`src/rtl/hyperbus_cfg_seq_if.sv`:
```
// Register bus between the config sequencer (master) and the HyperBus config register file (slave).
// The request holds addr/write/wdata/wstrb/valid; the response holds rdata/error/ready.
interface hyperbus_cfg_seq_if #(
    parameter int unsigned AddrWidth = 32,
    parameter int unsigned DataWidth = 32
);
    typedef struct packed {
        logic [AddrWidth-1:0]   addr;
        logic                   write;
        logic [DataWidth-1:0]   wdata;
        logic [DataWidth/8-1:0] wstrb;
        logic                   valid;
    } reg_req_t;

    typedef struct packed {
        logic [DataWidth-1:0] rdata;
        logic                 error;
        logic                 ready;
    } reg_rsp_t;

    reg_req_t reg_req;
    reg_rsp_t reg_rsp;

    modport master (output reg_req, input reg_rsp);
    modport slave  (input reg_req, output reg_rsp);
endinterface

```
`src/rtl/hyperbus_cfg_seq.sv`:
```
// Writes a parameter table to the HyperBus config registers, then optionally reads it back under a mask.
// One entry per cycle while ready stays high; the request is held while ready is low, and the sequence aborts after TimeoutCycles stalled cycles.
module hyperbus_cfg_seq #(
    parameter int unsigned NumEntries    = 4,
    parameter int unsigned RegAddrWidth  = 32,
    parameter int unsigned RegDataWidth  = 32,
    parameter logic [NumEntries-1:0][RegAddrWidth-1:0] EntryAddr = '0,
    parameter logic [NumEntries-1:0][RegDataWidth-1:0] EntryData = '0,
    parameter logic [NumEntries-1:0][RegDataWidth-1:0] EntryMask = '1,
    parameter bit          Verify        = 1'b1,
    parameter bit          AutoStart     = 1'b1,
    parameter int unsigned TimeoutCycles = 1024,
    localparam int unsigned IdxWidth = (NumEntries > 1) ? $clog2(NumEntries) : 1
) (
    input  logic                clk_i,
    input  logic                rst_i,
    input  logic                start_i,
    hyperbus_cfg_seq_if.master  reg_bus,
    output logic                busy_o,
    output logic                done_o,
    output logic                error_o,
    output logic [1:0]          err_code_o,
    output logic [IdxWidth-1:0] err_idx_o
);
    typedef struct packed {
        logic [RegAddrWidth-1:0]   addr;
        logic                      write;
        logic [RegDataWidth-1:0]   wdata;
        logic [RegDataWidth/8-1:0] wstrb;
        logic                      valid;
    } req_t;

    typedef enum logic [2:0] {
        IDLE  = 3'd0,
        WRITE = 3'd1,
        READ  = 3'd2,
        DONE  = 3'd3,
        ERROR = 3'd4
    } state_t;

    localparam logic [IdxWidth-1:0] LastIdx = IdxWidth'(NumEntries - 1);
    localparam logic [31:0]         TmoLast = 32'(TimeoutCycles - 1);

    state_t              state_q;
    req_t                req_q;
    logic [IdxWidth-1:0] idx_q;
    logic [31:0]         tmo_q;
    logic                auto_pend_q;

    logic hs;
    logic mismatch;

    assign reg_bus.reg_req = req_q;
    assign hs       = req_q.valid & reg_bus.reg_rsp.ready;
    assign mismatch = |((reg_bus.reg_rsp.rdata ^ EntryData[idx_q]) & EntryMask[idx_q]);

    // Reads carry no data or strobes; only writes drive wdata/wstrb.
    function automatic req_t make_req(input logic wr, input logic [IdxWidth-1:0] idx);
        req_t r;
        r       = '0;
        r.valid = 1'b1;
        r.write = wr;
        r.addr  = EntryAddr[idx];
        if (wr) begin
            r.wdata = EntryData[idx];
            r.wstrb = '1;
        end
        return r;
    endfunction

    always_ff @(posedge clk_i or posedge rst_i) begin
        if (rst_i) begin
            state_q     <= IDLE;
            req_q       <= '0;
            idx_q       <= '0;
            tmo_q       <= '0;
            auto_pend_q <= AutoStart;
            busy_o      <= 1'b0;
            done_o      <= 1'b0;
            error_o     <= 1'b0;
            err_code_o  <= 2'd0;
            err_idx_o   <= '0;
        end else begin
            case (state_q)
                IDLE: begin
                    if (auto_pend_q || start_i) begin
                        auto_pend_q <= 1'b0;
                        state_q     <= WRITE;
                        idx_q       <= '0;
                        tmo_q       <= '0;
                        req_q       <= make_req(1'b1, '0);
                        busy_o      <= 1'b1;
                    end
                end

                WRITE, READ: begin
                    if (hs) begin
                        tmo_q <= '0;
                        if (reg_bus.reg_rsp.error) begin
                            state_q    <= ERROR;
                            req_q      <= '0;
                            busy_o     <= 1'b0;
                            error_o    <= 1'b1;
                            err_code_o <= 2'd1;
                            err_idx_o  <= idx_q;
                        end else if (state_q == READ && mismatch) begin
                            state_q    <= ERROR;
                            req_q      <= '0;
                            busy_o     <= 1'b0;
                            error_o    <= 1'b1;
                            err_code_o <= 2'd2;
                            err_idx_o  <= idx_q;
                        end else if (idx_q != LastIdx) begin
                            idx_q <= idx_q + 1'b1;
                            req_q <= make_req(state_q == WRITE, idx_q + 1'b1);
                        end else if (state_q == WRITE && Verify) begin
                            state_q <= READ;
                            idx_q   <= '0;
                            req_q   <= make_req(1'b0, '0);
                        end else begin
                            state_q <= DONE;
                            req_q   <= '0;
                            busy_o  <= 1'b0;
                            done_o  <= 1'b1;
                        end
                    end else if (TimeoutCycles != 0) begin
                        // valid is always high here, so every non-handshake cycle is a stall.
                        if (tmo_q == TmoLast) begin
                            state_q    <= ERROR;
                            req_q      <= '0;
                            tmo_q      <= '0;
                            busy_o     <= 1'b0;
                            error_o    <= 1'b1;
                            err_code_o <= 2'd3;
                            err_idx_o  <= idx_q;
                        end else begin
                            tmo_q <= tmo_q + 1'b1;
                        end
                    end
                end

                DONE, ERROR: begin
                    if (start_i) begin
                        state_q    <= WRITE;
                        idx_q      <= '0;
                        tmo_q      <= '0;
                        req_q      <= make_req(1'b1, '0);
                        busy_o     <= 1'b1;
                        done_o     <= 1'b0;
                        error_o    <= 1'b0;
                        err_code_o <= 2'd0;
                    end
                end

                default: begin
                    state_q <= IDLE;
                    req_q   <= '0;
                    busy_o  <= 1'b0;
                end
            endcase
        end
    end
endmodule
```
`src/flat_wrapper.sv`:
```
// flat-port wrapper written by rule: the top's interface ports become plain ports
module hyperbus_cfg_seq_flat 
#(
    parameter int unsigned NumEntries    = 4,
    parameter int unsigned RegAddrWidth  = 32,
    parameter int unsigned RegDataWidth  = 32,
    parameter logic [NumEntries-1:0][RegAddrWidth-1:0] EntryAddr = '0,
    parameter logic [NumEntries-1:0][RegDataWidth-1:0] EntryData = '0,
    parameter logic [NumEntries-1:0][RegDataWidth-1:0] EntryMask = '1,
    parameter bit          Verify        = 1'b1,
    parameter bit          AutoStart     = 1'b1,
    parameter int unsigned TimeoutCycles = 1024,
    localparam int unsigned IdxWidth = (NumEntries > 1) ? $clog2(NumEntries) : 1
)
  (clk_i, rst_i, start_i, busy_o, done_o, error_o, err_code_o, err_idx_o, reg_bus_reg_req, reg_bus_reg_rsp);
  hyperbus_cfg_seq_if reg_bus_i ();
  input  logic clk_i;
  input  logic rst_i;
  input  logic start_i;
  output logic busy_o;
  output logic done_o;
  output logic error_o;
  output logic [1:0] err_code_o;
  output logic [IdxWidth-1:0] err_idx_o;
  output wire logic [$bits(reg_bus_i.reg_req)-1:0] reg_bus_reg_req;
  input wire logic [$bits(reg_bus_i.reg_rsp)-1:0] reg_bus_reg_rsp;
  assign reg_bus_reg_req = reg_bus_i.reg_req;
  assign reg_bus_i.reg_rsp = reg_bus_reg_rsp;
  hyperbus_cfg_seq #(.NumEntries(NumEntries), .RegAddrWidth(RegAddrWidth), .RegDataWidth(RegDataWidth), .EntryAddr(EntryAddr), .EntryData(EntryData), .EntryMask(EntryMask), .Verify(Verify), .AutoStart(AutoStart), .TimeoutCycles(TimeoutCycles)) u_core (.clk_i(clk_i), .rst_i(rst_i), .start_i(start_i), .reg_bus(reg_bus_i), .busy_o(busy_o), .done_o(done_o), .error_o(error_o), .err_code_o(err_code_o), .err_idx_o(err_idx_o));
endmodule
```
`config.mk`:
```
export PLATFORM = ihp-sg13g2
export DESIGN_NAME = hyperbus_cfg_seq_flat
export DESIGN_NICKNAME = d
export VERILOG_FILES = /design/src/rtl/hyperbus_cfg_seq_if.sv /design/src/rtl/hyperbus_cfg_seq.sv /design/src/flat_wrapper.sv
export SDC_FILE = /design/constraint.sdc
export NUM_CORES = 1
export LEC_CHECK = 0
export ABC_AREA = 1
export BUFFER_PORTS_ARGS = -buffer_cell sg13g2_buf_2
export CAP_MARGIN = 5
export CORE_MARGIN = 20
export CORE_UTILIZATION = 51
export CTS_CLUSTER_SIZE = 6
export DETAILED_ROUTE_END_ITERATION = 6
export PLACE_DENSITY = 0.82
export SLEW_MARGIN = 20
export SYNTH_ARGS = -nofsm -noshare
export SYNTH_HDL_FRONTEND = slang
export SYNTH_SLANG_ARGS = --single-unit
```
`constraint.sdc`:
```
create_clock -name clk_i -period 2.6 [get_ports clk_i]
set_clock_uncertainty 0.15 [all_clocks]
set_input_delay 0.13 -clock clk_i [delete_from_list [all_inputs] [get_ports clk_i]]
set_output_delay 0.13 -clock clk_i [all_outputs]
set_load 0.05 [all_outputs]
```
==> results of run 1 <==
layer usage:
layer | up-vias | routed length (um)
Metal2 | 1065 | 5653
Metal4 | 0 | 263
Metal5 | - | 0
Metal1 | 1246 | -
Metal3 | 59 | 4241
worst min-delay path by stage:
stage / cells after the start / end / startpoint
after floorplan: 2 / u_core.tmo_q[30]$_DFFE_PP0P_ / u_core.tmo_q[30]$_DFFE_PP0P_
after global placement: 2 / u_core.busy_o$_DFFE_PP0P_ / u_core.busy_o$_DFFE_PP0P_
after detailed placement: 2 / u_core.err_code_o[0]$_DFFE_PP0P_ / u_core.err_code_o[0]$_DFFE_PP0P_
after CTS: 5 / u_core.done_o$_DFFE_PP0P_ / start_i
after global routing: 5 / u_core.done_o$_DFFE_PP0P_ / start_i
final: 5 / u_core.done_o$_DFFE_PP0P_ / start_i
metrics by stage:
stage          std cells  setup slack, ps  hold WS [ps]
3_5_place_dp         421            495.1         142.8
4_1_cts              432            486.3         53.32
6_report             432            454.6         68.36
3_3_place_gp         421            590.4         133.8
2_1_floorplan        430            739.2         120.1
5_1_grt              432            273.4         51.12
critical path, stage by stage (launching register included):
cell and delay [ps]:
sg13g2_dfrbpq_1 230, sg13g2_nand2_2 70, sg13g2_nor2_2 80, sg13g2_nand2_2 70, sg13g2_nor3_2 110, sg13g2_nand3_1 130, sg13g2_nor3_2 160, sg13g2_nand4_1 210
sg13g2_nor3_2 180, sg13g2_nand3_1 210, sg13g2_nor3_2 200, sg13g2_nand2_2 100, sg13g2_nand2b_2 40, sg13g2_nor2b_2 90
placed cells by master, fill, tap and decap left out, drive strengths merged, types with 8 or more instances in the layout:
cell type,synthesis,layout
nand2,33,33
inv,47,48
a21oi,31,31
nor2,32,32
buf,71,71
o21ai,27,27
tielo,1,64
dfrbpq,47,47
nand3,16,16
nor4,12,12
nand4,8,8
nor3,23,23
power breakdown:
| group | internal (uW) | switching, uW |
|---|---|---|
| clock | 128 | 149 |
| combinational | 250 | 728 |
| sequential | 1180 | 56.6 |
| total | 1560 | 934 |
area by class of cell:
cell class / count / area (um2)
sequential: 47 / 2302
timing repair buffer: 63 / 557.0
tie: 64 / 464.5
fill: 504 / 3698
inverter: 47 / 255.8
clock inverter: 1 / 5.443
clock buffer: 9 / 130.6
multi-input combinational: 201 / 1840
registers in the layout (all words and copies together) (netlist names):
name                    flops
u_core.reg_bus.reg_req      2
u_core.done_o               1
u_core.state_q              3
u_core.error_o              1
u_core.tmo_q               32
u_core.err_idx_o            2
u_core.idx_q                2
u_core.err_code_o           2
u_core.auto_pend_q          1
u_core.busy_o               1
cells by family (layout without fill, tap and decap cells):
logic type,Yosys count,in the layout,synth area share [%]
other,1,64,0.1475
flip-flops,47,47,46.79
AO/OA/AOI/OAI,62,62,11.76
buffers and inverters,118,120,15.67
AND/OR/NAND/NOR,139,139,25.63
repair_timing:
| item | 4_1_cts | 5_1_grt |
|---|---|---|
| hold endpoints to repair | 1 | 0 |
| hold buffers | 1 | 0 |
| gates resized for setup | 0 | 0 |
==> results by stage, run 1 <==
Route:
- The number of nets with antenna violations after detailed routing is 0.
- The total wire length after detailed routing is 10160 um.
- Detailed routing inserted a total of 2370 vias.
- After detailed routing, the average wire length per cell comes to 23.51 um.
- The DRC violations left is 0.
- In the routed layout, each cell is associated on average with a via count of 5.486.
- The first routing iteration left 160 violations.
- The number of optimization iterations in the first detailed-route pass is 4.

Clocking:
- TritonCTS built the clock tree.
- Clock tree synthesis found a total of 47 sinks.
- The worst-case clock buffer depth is 2.
- The clock buffer count from CTS is 9.
- The H-tree level count is 3.
- Clock-pin slew was measured on the worst setup and hold paths at 50 ps.
- Buffers added to address setup during post-CTS repair amount to 0.
- The tree is rooted in a sg13g2_buf_4.
- The clock latency reported for the late side of the worst-skew pair is 230 ps.

Layout:
- The finished cells cover 5556 um2.
- The ratio of cells with drive above 1 in the final layout is 16.67%.
- The number of antenna repair diodes is 0.
- The final layout contains 470 nets.
- At the end of the flow the core is filled with cells to 60.04%.
- The signed area change from the synthesized netlist to the final layout is 12.91%.

Placed design:
- The weighted congestion at the end of routability-driven global placement is 0.5654.
- Input and output buffers added on the ports amount to 49.
- Detailed placement ended at an HPWL of 8474 um.
- The post-placement cell area is 5403 um2.

Global routing:
- The number of antenna violations at the first check in global routing is 0.
- The Metal4 layer usage reported by global route is 0%.
- The number of global-route vias before repair was 2480.
- The global routing usage on Metal3 is 10.90%.
- The global-route wire length before repair is 15870 um.
- The most used routing layer is Metal2.
- Summed over all layers, the global routing overflow is 0.
- The pin count of the biggest net entering global routing is 9.
- In the global route stage, overall resource usage came out at 7.417%.
- The global-route Metal2 utilization is 19.92%.

Floorplan:
- The core box area is 9253 um2.
- The floorplan die height is 138.2 um.
- For this design the top-level I/O count stands at 114.
- The die extent in x is 138.2 um.
- The tapcell count is 0.
- After floorplanning, the core was divided into 25 placement rows.
- The die covers 19110 um2.
- The initial core utilization is 53.18%.

Timing:
- Of the available clock period, the critical path in the final layout requires 82.51%.
- The relative max-transition margin is 88.08%.
- The max-fanout violation count is 0.
- Setup repair after global routing left no endpoint under its margin.
- The number of pins with negative max-slew slack in the final report is 0.
- For the finished layout, the period the worst path requires is 2145 ps.
- Setup violations remaining at the end of the flow were counted as 0.
- The slew at the pin with the worst max-slew slack is 298.9 ps.
- The hold violation total from the final report came to 0.
- Derived from the worst setup path, the maximum achievable clock frequency is 466.1 MHz.
- In the final timing run, aggregate negative setup slack is 0 ps.

Synthesis:
- Yosys instantiated no cell more often than sg13g2_buf_1.
- The number of cells produced by synthesis is 367.
- The share of Yosys cell area claimed by the top area cell type is 46.79%.
- The number of different library cells used by synthesis comes to 25.
- The area of the mapped netlist is 4921 um2.
- The biggest area contributor in the post-synthesis netlist is sg13g2_dfrbpq_1.
- For this run, the number of Yosys warnings is 1.
- The count of state elements after synthesis is 47.
- Among all flip-flop cells after synthesis, the most frequent one is sg13g2_dfrbpq_1.
- By area the synthesized netlist is led by sg13g2_dfrbpq_1, sg13g2_buf_1, sg13g2_a21oi_1.
- Sorting the synthesized cells by how often they occur yields sg13g2_buf_1, sg13g2_dfrbpq_1, sg13g2_inv_1.
- The average cell area after synthesis is 13.41 um2.
- The share of the Yosys chip area taken by registers is 46.79%.

Worst setup path:
- The critical register-to-register path startpoint is u_core.tmo_q[0]$_DFFE_PP0P_.
- The kind of start point of the critical path is a flip-flop.
- The worst-case register-to-register setup slack is 450 ps.
- The critical path starts at u_core.tmo_q[0]$_DFFE_PP0P_.
- In this run the critical register-to-register path is captured at u_core.tmo_q[31]$_DFFE_PP0P_.
- The worst-case reg-to-reg path depth is 13.
- The data required time of the critical path is 2560 ps.
- The path type of the worst setup path is reg -> reg.
- The endpoint type of the worst setup path is a flip-flop.
- For the worst setup path, the data arrival time is 2110 ps.
- The critical path ends at u_core.tmo_q[31]$_DFFE_PP0P_.
- The maximum fanout encountered on the critical timing path is 5.

Power:
- In this run the power density over the cells is 448.0 nW/um2.
- The maximum vdd ir drop is 4.904 mV.
- The final total power is 2489 uW.
- The leakage power of the design is 0.2526 uW.

Job:
- Max-cap violations in this run came to 0.

Status:
- The flow ran to the end, and the final reports show no timing, DRC or antenna violations.

Hold path:
- The class of the most critical hold timing path is in -> reg.
Power figures use the tool's default switching activity.
==> inputs of run 2 (changes only) <==
--- a/config.mk
+++ b/config.mk
@@ -9,10 +9,10 @@
 export BUFFER_PORTS_ARGS = -buffer_cell sg13g2_buf_2
 export CAP_MARGIN = 5
 export CORE_MARGIN = 20
-export CORE_UTILIZATION = 51
+export CORE_UTILIZATION = 46
 export CTS_CLUSTER_SIZE = 6
 export DETAILED_ROUTE_END_ITERATION = 6
-export PLACE_DENSITY = 0.82
+export PLACE_DENSITY = 0.78
 export SLEW_MARGIN = 20
 export SYNTH_ARGS = -nofsm -noshare
 export SYNTH_HDL_FRONTEND = slang
==> constraint.sdc (replaced) <==
create_clock -name clk_i -period 1.95 [get_ports clk_i]
set_clock_uncertainty 0.15 [all_clocks]
set_input_delay 0.0975 -clock clk_i [delete_from_list [all_inputs] [get_ports clk_i]]
set_output_delay 0.0975 -clock clk_i [all_outputs]
set_load 0.05 [all_outputs]
==> results by stage, run 2 (synthesized netlist as in run 1, its figures left out) <==
Clocking:
- Clock-pin slew was measured on the worst setup and hold paths at 50 ps.
- The clock buffer count from CTS is 9.
- The clock passes through at most 2 buffers.
- The clock tree root buffer cell is sg13g2_buf_4.
- Clock tree synthesis found a total of 47 sinks.
- The H-tree level count is 3.
- TritonCTS built the clock tree.
- The clock latency reported for the late side of the worst-skew pair is 230 ps.

Worst setup path:
- The launching element of the worst setup path is u_core.tmo_q[0]$_DFFE_PP0P_.
- For the worst setup path, the data arrival time is 1830 ps.
- The path type of the worst setup path is reg -> reg.
- STA classifies the critical path endpoint as a flip-flop.
- The critical register-to-register path startpoint is u_core.tmo_q[0]$_DFFE_PP0P_.
- STA classifies the critical path startpoint as a flip-flop.
- The maximum fanout encountered on the critical timing path is 5.
- The data required time of the critical path is 1910 ps.

Route:
- The total via count in the routed design is 2503.
- The total wire length after detailed routing is 10510 um.
- The ratio of routed vias to standard cells is 5.513.
- The number of optimization iterations in the first detailed-route pass is 4.
- The number of design-rule violations left by the first detailed-router iteration is 138.
- The count of nets left with antenna violations once routing finished came out at 0.
- In the routed design, unresolved DRC markers number 0.
- Dividing the detail-routed wire length by the instance count gives 23.15 um.

Timing:
- The worst path uses 96.19% of the clock period.
- After routing, the total negative slack on setup checks comes to 0 ps.
- The setup-violating endpoint count in the final report is 0.
- The number of pins with negative max-slew slack in the final report is 0.
- The slew at the pin with the worst max-slew slack is 239.5 ps.
- The max-fanout violation count is 0.
- Setup repair after global routing could not meet its margin everywhere.
- The post-layout minimum cycle time is 1876 ps.
- The hold violation total from the final report is 0.
- In this run the tightest slew margin relative to its limit is 90.45%.
- For this run, the top clock speed supported by timing is 533.1 MHz.
- Hold timing on the final database bottoms out at a slack of 48.55 ps.

Layout:
- The multi-input combinational cell area is 1856 um2.
- The largest register by flop count is u_core.tmo_q.
- 0 antenna diodes ended up in the layout.
- The final cell area excluding filler cells is 5759 um2.
- The largest registers in the layout are u_core.tmo_q: 32 flops, u_core.state_q: 3 flops.
- From synthesis to final layout, the design area changed by 17.04%.
- In the final design database the tool counted 492 nets.
- In the layout the commonest cells are sg13g2_tielo, sg13g2_buf_2, sg13g2_inv_1.
- The number of flip-flops under the largest register name is 32.
- Across the whole layout, storage elements account for 2310 um2.
- The number of inserted filler cells in the final layout is 565.
- The most common library cell in the layout ignoring fill and taps is sg13g2_tielo.
- The ratio of cells with drive above 1 in the final layout is 18.28%.

Placed design:
- Routability-driven placement finished with a final weighted congestion of 0.5661.
- The post-placement cell area is 5476 um2.
- The HPWL after detailed placement is 8420 um.
- The port buffer count is 49.

Hold path:
- The path class of the tightest hold or removal check is in -> reg.
- The hold path startpoint is start_i.

Power:
- Across the VDD grid, the largest voltage drop is 11.33 mV.
- The power per cell area is 591.7 nW/um2.
- For this design the static power due to leakage is 0.2972 uW.

Floorplan:
- The initial core utilization is 48.52%.
- The die extent in x is 143.4 um.
- In this run the count of I/O pins placed on the die edge is 114.
- The floorplan die area is 20570 um2.
- The core region is 10140 um2.
- The floorplan row count is 26.
- The floorplan die height is 143.4 um.
- The design received a total of 0 well taps at floorplan.

Global routing:
- The first global-routing pass estimated 15700 um of wire.
- The pin count of the biggest net entering global routing is 9.
- Summed over all layers, the global routing overflow is 0.
- The number of global-route vias before repair came to 2489.
- The total track usage is 6.912%.
- The number of antenna violations at the first check in global routing is 0.

Status:
- The run finished with clean final reports.

Job:
- The number of max-capacitance violations reported is 0.
## run 2: power breakdown
part | internal (uW) | switching (uW)
combinational | 386 | 1000
clock | 171 | 202
sequential | 1570 | 72.3
total | 2130 | 1280
## run 2: final timing paths
path,end,slack (ps),depth (start not counted)
hold reg to reg,u_core.done_o$_DFFE_PP0P_,140,2
hold / removal,u_core.done_o$_DFFE_PP0P_,50,5
setup reg to reg,u_core.tmo_q[31]$_DFFE_PP0P_,70,14
setup / recovery,u_core.tmo_q[31]$_DFFE_PP0P_,70,14
max in group asynchronous,u_core.tmo_q[4]$_DFFE_PP0P_,1050,4
min in group asynchronous,u_core.err_code_o[0]$_DFFE_PP0P_,70,2
## run 2: stage by stage
stage | instances | utilization (%) | power (uW) | setup WS (ps)
2_1_floorplan | 430 | - | 2614 | 89.24
3_3_place_gp | 431 | 53.99 | 2957 | 116.9
3_5_place_dp | 431 | 53.99 | 2990 | -0.7109
4_1_cts | 443 | 55.56 | 3365 | 3.494
5_1_grt | 454 | 56.78 | 3601 | -19.71
6_report | 454 | 56.78 | 3408 | 74.26
## run 2: cell type report
class / instances / share of cell area [%]
Clock buffer: 9 / 2.268
Inverter: 47 / 4.442
Clock inverter: 1 / 0.09452
Timing Repair Buffer: 85 / 12.79
Sequential cell: 47 / 40.11
Multi-Input combinational cell: 201 / 32.23
Tie cell: 64 / 8.066
## run 2: per-layer routing
metal,track usage (%),vias up,wire (um)
Metal5,0,-,0
Metal2,18.46,1133,6048
Metal3,10.18,64,4184
Metal1,-,1306,-
Metal4,0,0,275
## run 2: worst max-delay path: stages, from the launching register on
cell	delay, ps
sg13g2_dfrbpq_2	210
sg13g2_nand2_2	50
sg13g2_nor2_2	60
sg13g2_nand2_2	60
sg13g2_nor3_2	110
sg13g2_nand3_1	140
sg13g2_nor3_2	120
sg13g2_nand4_1	150
sg13g2_nor3_2	140
sg13g2_nand3_1	140
sg13g2_nor3_2	120
sg13g2_buf_8	110
sg13g2_nand2_2	60
sg13g2_nand2b_2	30
sg13g2_nor2b_2	90
## run 2: repair_timing
item	CTS	global route
hold endpoints to repair	2	0
setup endpoints to repair	2	10
hold buffers	1	0
gates resized for setup	0	10
pin swaps	2	9
cloned	0	0
setup buffers	1	11
==> inputs of run 3 (changes only) <==
--- a/config.mk
+++ b/config.mk
@@ -13,6 +13,7 @@
 export CTS_CLUSTER_SIZE = 6
 export DETAILED_ROUTE_END_ITERATION = 6
 export PLACE_DENSITY = 0.78
+export REMOVE_ABC_BUFFERS = 1
 export SLEW_MARGIN = 20
 export SYNTH_ARGS = -nofsm -noshare
 export SYNTH_HDL_FRONTEND = slang
==> results by stage, run 3 (synthesized netlist as in run 1, its figures left out) <==
Status:
- The run finished with clean final reports.

Route:
- Dividing the detail-routed via count by the number of cells gives 5.375.
- The wire length per cell after detailed routing is 22.28 um.
- The number of design-rule violations left by the first detailed-router iteration is 130.
- The total via count in the routed design is 2392.
- The total wire length after detailed routing is 9914 um.
- The number of nets with antenna violations after detailed routing is 0.
- The DRC violations left is 0.
- The number of optimization iterations in the first detailed-route pass is 4.

Power:
- The leakage power of the design is 0.2996 uW.
- Across the VDD grid, the largest voltage drop is 9.759 mV.
- For this design the ratio of total power to cell area is 591.6 nW/um2.

Placed design:
- The port buffer count is 49.
- Routability-driven placement finished with a final weighted congestion of 0.5530.
- The HPWL after detailed placement is 8247 um.
- The post-placement cell area is 5485 um2.

Floorplan:
- The floorplan die height is 143.4 um.
- The initial core utilization is 48.52%.
- The design received a total of 0 well taps at floorplan.
- The die covers 20570 um2.
- The floorplan row count is 26.
- The core box area is 10140 um2.
- The die extent in x is 143.4 um.
- 114 I/O pins were placed.

Layout:
- The number of antenna repair diodes is 0.
- The largest registers in the layout are u_core.tmo_q: 32 flops, u_core.state_q: 3 flops.
- The signed area change from the synthesized netlist to the final layout is 15.08%.
- The ratio of cells with drive above 1 in the final layout is 17.53%.
- The number of inserted filler cells in the final layout is 596.
- The net total in the final layout is 483.
- The largest register by flop count is u_core.tmo_q.
- The finished cells cover 5663 um2.
- Measured on the finished design, the core utilization comes to 55.83%.
- The register with the most flip-flops in the layout has 32 of them.
- Leaving out fill and tap cells, the most frequent cells in the layout are sg13g2_tielo, sg13g2_buf_2, sg13g2_inv_1.
- Leaving out fill and tap cells, the most frequent cell in the layout is sg13g2_tielo.

Clocking:
- The CTS tree is done.
- The root buffer cell chosen for the clock tree is sg13g2_buf_4.
- The clock-pin transition on the worst setup and hold timing paths is 50 ps.
- Clock tree synthesis inserted a total of 9 buffers.
- For the worst-skew pair, the clock arrives at the later sink with an insertion delay of 230 ps.
- The worst-case clock buffer depth is 2.
- The H-tree was split into 3 levels.
- The total clock sinks is 47.

Worst setup path:
- The worst setup path is launched from a flip-flop.
- The path type of the worst setup path is reg -> reg.
- In this run the worst path has a maximum fanout of 5.
- The worst setup path is captured at a flip-flop.
- At the worst endpoint, the required time is 1910 ps.
- The data arrival time of the worst path is 1820 ps.

Timing:
- Setup repair after global routing could not meet its margin everywhere.
- Setup violations remaining at the end of the flow were counted as 0.
- The maximum clock frequency is 536.8 MHz.
- Subtracting the final worst setup slack from the clock period gives 1863 ps.
- The max-fanout violation count is 0.
- The hold violation total from the final report is 0.
- At the pin with the least slew margin, the transition time is 245.5 ps.
- The total negative setup slack is 0 ps.
- The relative max-transition margin is 90.21%.
- After layout, the worst path uses 95.53% of the clock period.
- The number of pins with negative max-slew slack in the final report is 0.

Global routing:
- The global-route wire length before repair is 15230 um.
- Global routing finished with a remaining overflow of 0.
- The number of antenna violations at the first check in global routing came to 0.
- The pin count of the biggest net entering global routing is 9.
- The number of global-route vias before repair is 2394.
- Global routing used 6.827% of the available tracks.

Hold path:
- In this run the worst hold path is classified as in -> reg.

Job:
- Across the run, the number of max-cap violations was 0.
[run 3: cell type report]
| class | instances | area [um2] | share of cell area (%) |
|---|---|---|---|
| flip-flops and latches | 47 | 2304 | 40.69 |
| multi-input cells | 201 | 1843 | 32.55 |
| repair buffers | 76 | 656.8 | 11.60 |
| tie cells | 64 | 464.5 | 8.203 |
| inverters | 47 | 257.6 | 4.550 |
| clock buffers | 9 | 130.6 | 2.307 |
| clock inverters | 1 | 5.443 | 0.09612 |
[run 3: per-stage QoR]
step	total power, uW	instances	setup slack (ps)	hold slack [ps]
2_1_floorplan	2558	359	-162.2	92.71
3_3_place_gp	2941	432	159.4	130.4
3_5_place_dp	2969	432	69.52	133.6
4_1_cts	3340	443	55.23	27.79
5_1_grt	3550	445	-38.67	61.53
6_report	3350	445	87.13	48.71
[run 3: where the power goes]
part | internal (uW) | switching (uW)
clock network | 171 | 198
registers | 1570 | 79.7
logic | 368 | 962
[run 3: routing by layer]
layer | vias to the layer above | share of wire (%) | GRT usage (%) | wire length (um)
Metal1 | 1281 | - | - | -
Metal2 | 1079 | 57 | 18.28 | 5639
Metal3 | 30 | 42 | 10.02 | 4159
Metal4 | 2 | 1.1 | 0 | 112
Metal5 | - | 0.020 | 0 | 2
[run 3: repair_timing]
item,in CTS,in global routing
gates resized for setup,0,5
hold buffers,1,0
setup buffers,0,2
endpoints found under the setup margin,0,9
endpoints found under the hold margin,1,0
[run 3: final timing paths]
check / from / to / slack (ps) / depth (start not counted)
max reg2reg: u_core.tmo_q[0]$_DFFE_PP0P_ / u_core.tmo_q[31]$_DFFE_PP0P_ / 90 / 13
min: start_i / u_core.done_o$_DFFE_PP0P_ / 50 / 5
max: u_core.tmo_q[0]$_DFFE_PP0P_ / u_core.tmo_q[31]$_DFFE_PP0P_ / 90 / 13
max in group asynchronous: rst_i / u_core.reg_bus.reg_req[3]$_DFFE_PP0P_ / 1060 / 4
min in group asynchronous: rst_i / u_core.tmo_q[26]$_DFFE_PP0P_ / 70 / 2
min reg2reg: u_core.busy_o$_DFFE_PP0P_ / u_core.busy_o$_DFFE_PP0P_ / 140 / 2
[run 3: worst max-delay path, cell delays in order (launching register included)]
cell and delay (ps):
sg13g2_dfrbpq_2 220, sg13g2_nand2_2 60, sg13g2_nor2_2 70, sg13g2_nand2_2 70
sg13g2_nor3_2 110, sg13g2_nand3_1 140, sg13g2_nor3_2 110, sg13g2_nand4_1 160
sg13g2_nor3_2 130, sg13g2_nand3_1 130, sg13g2_nor3_2 170, sg13g2_nand2_2 90
sg13g2_nand2b_2 40, sg13g2_nor2b_2 90
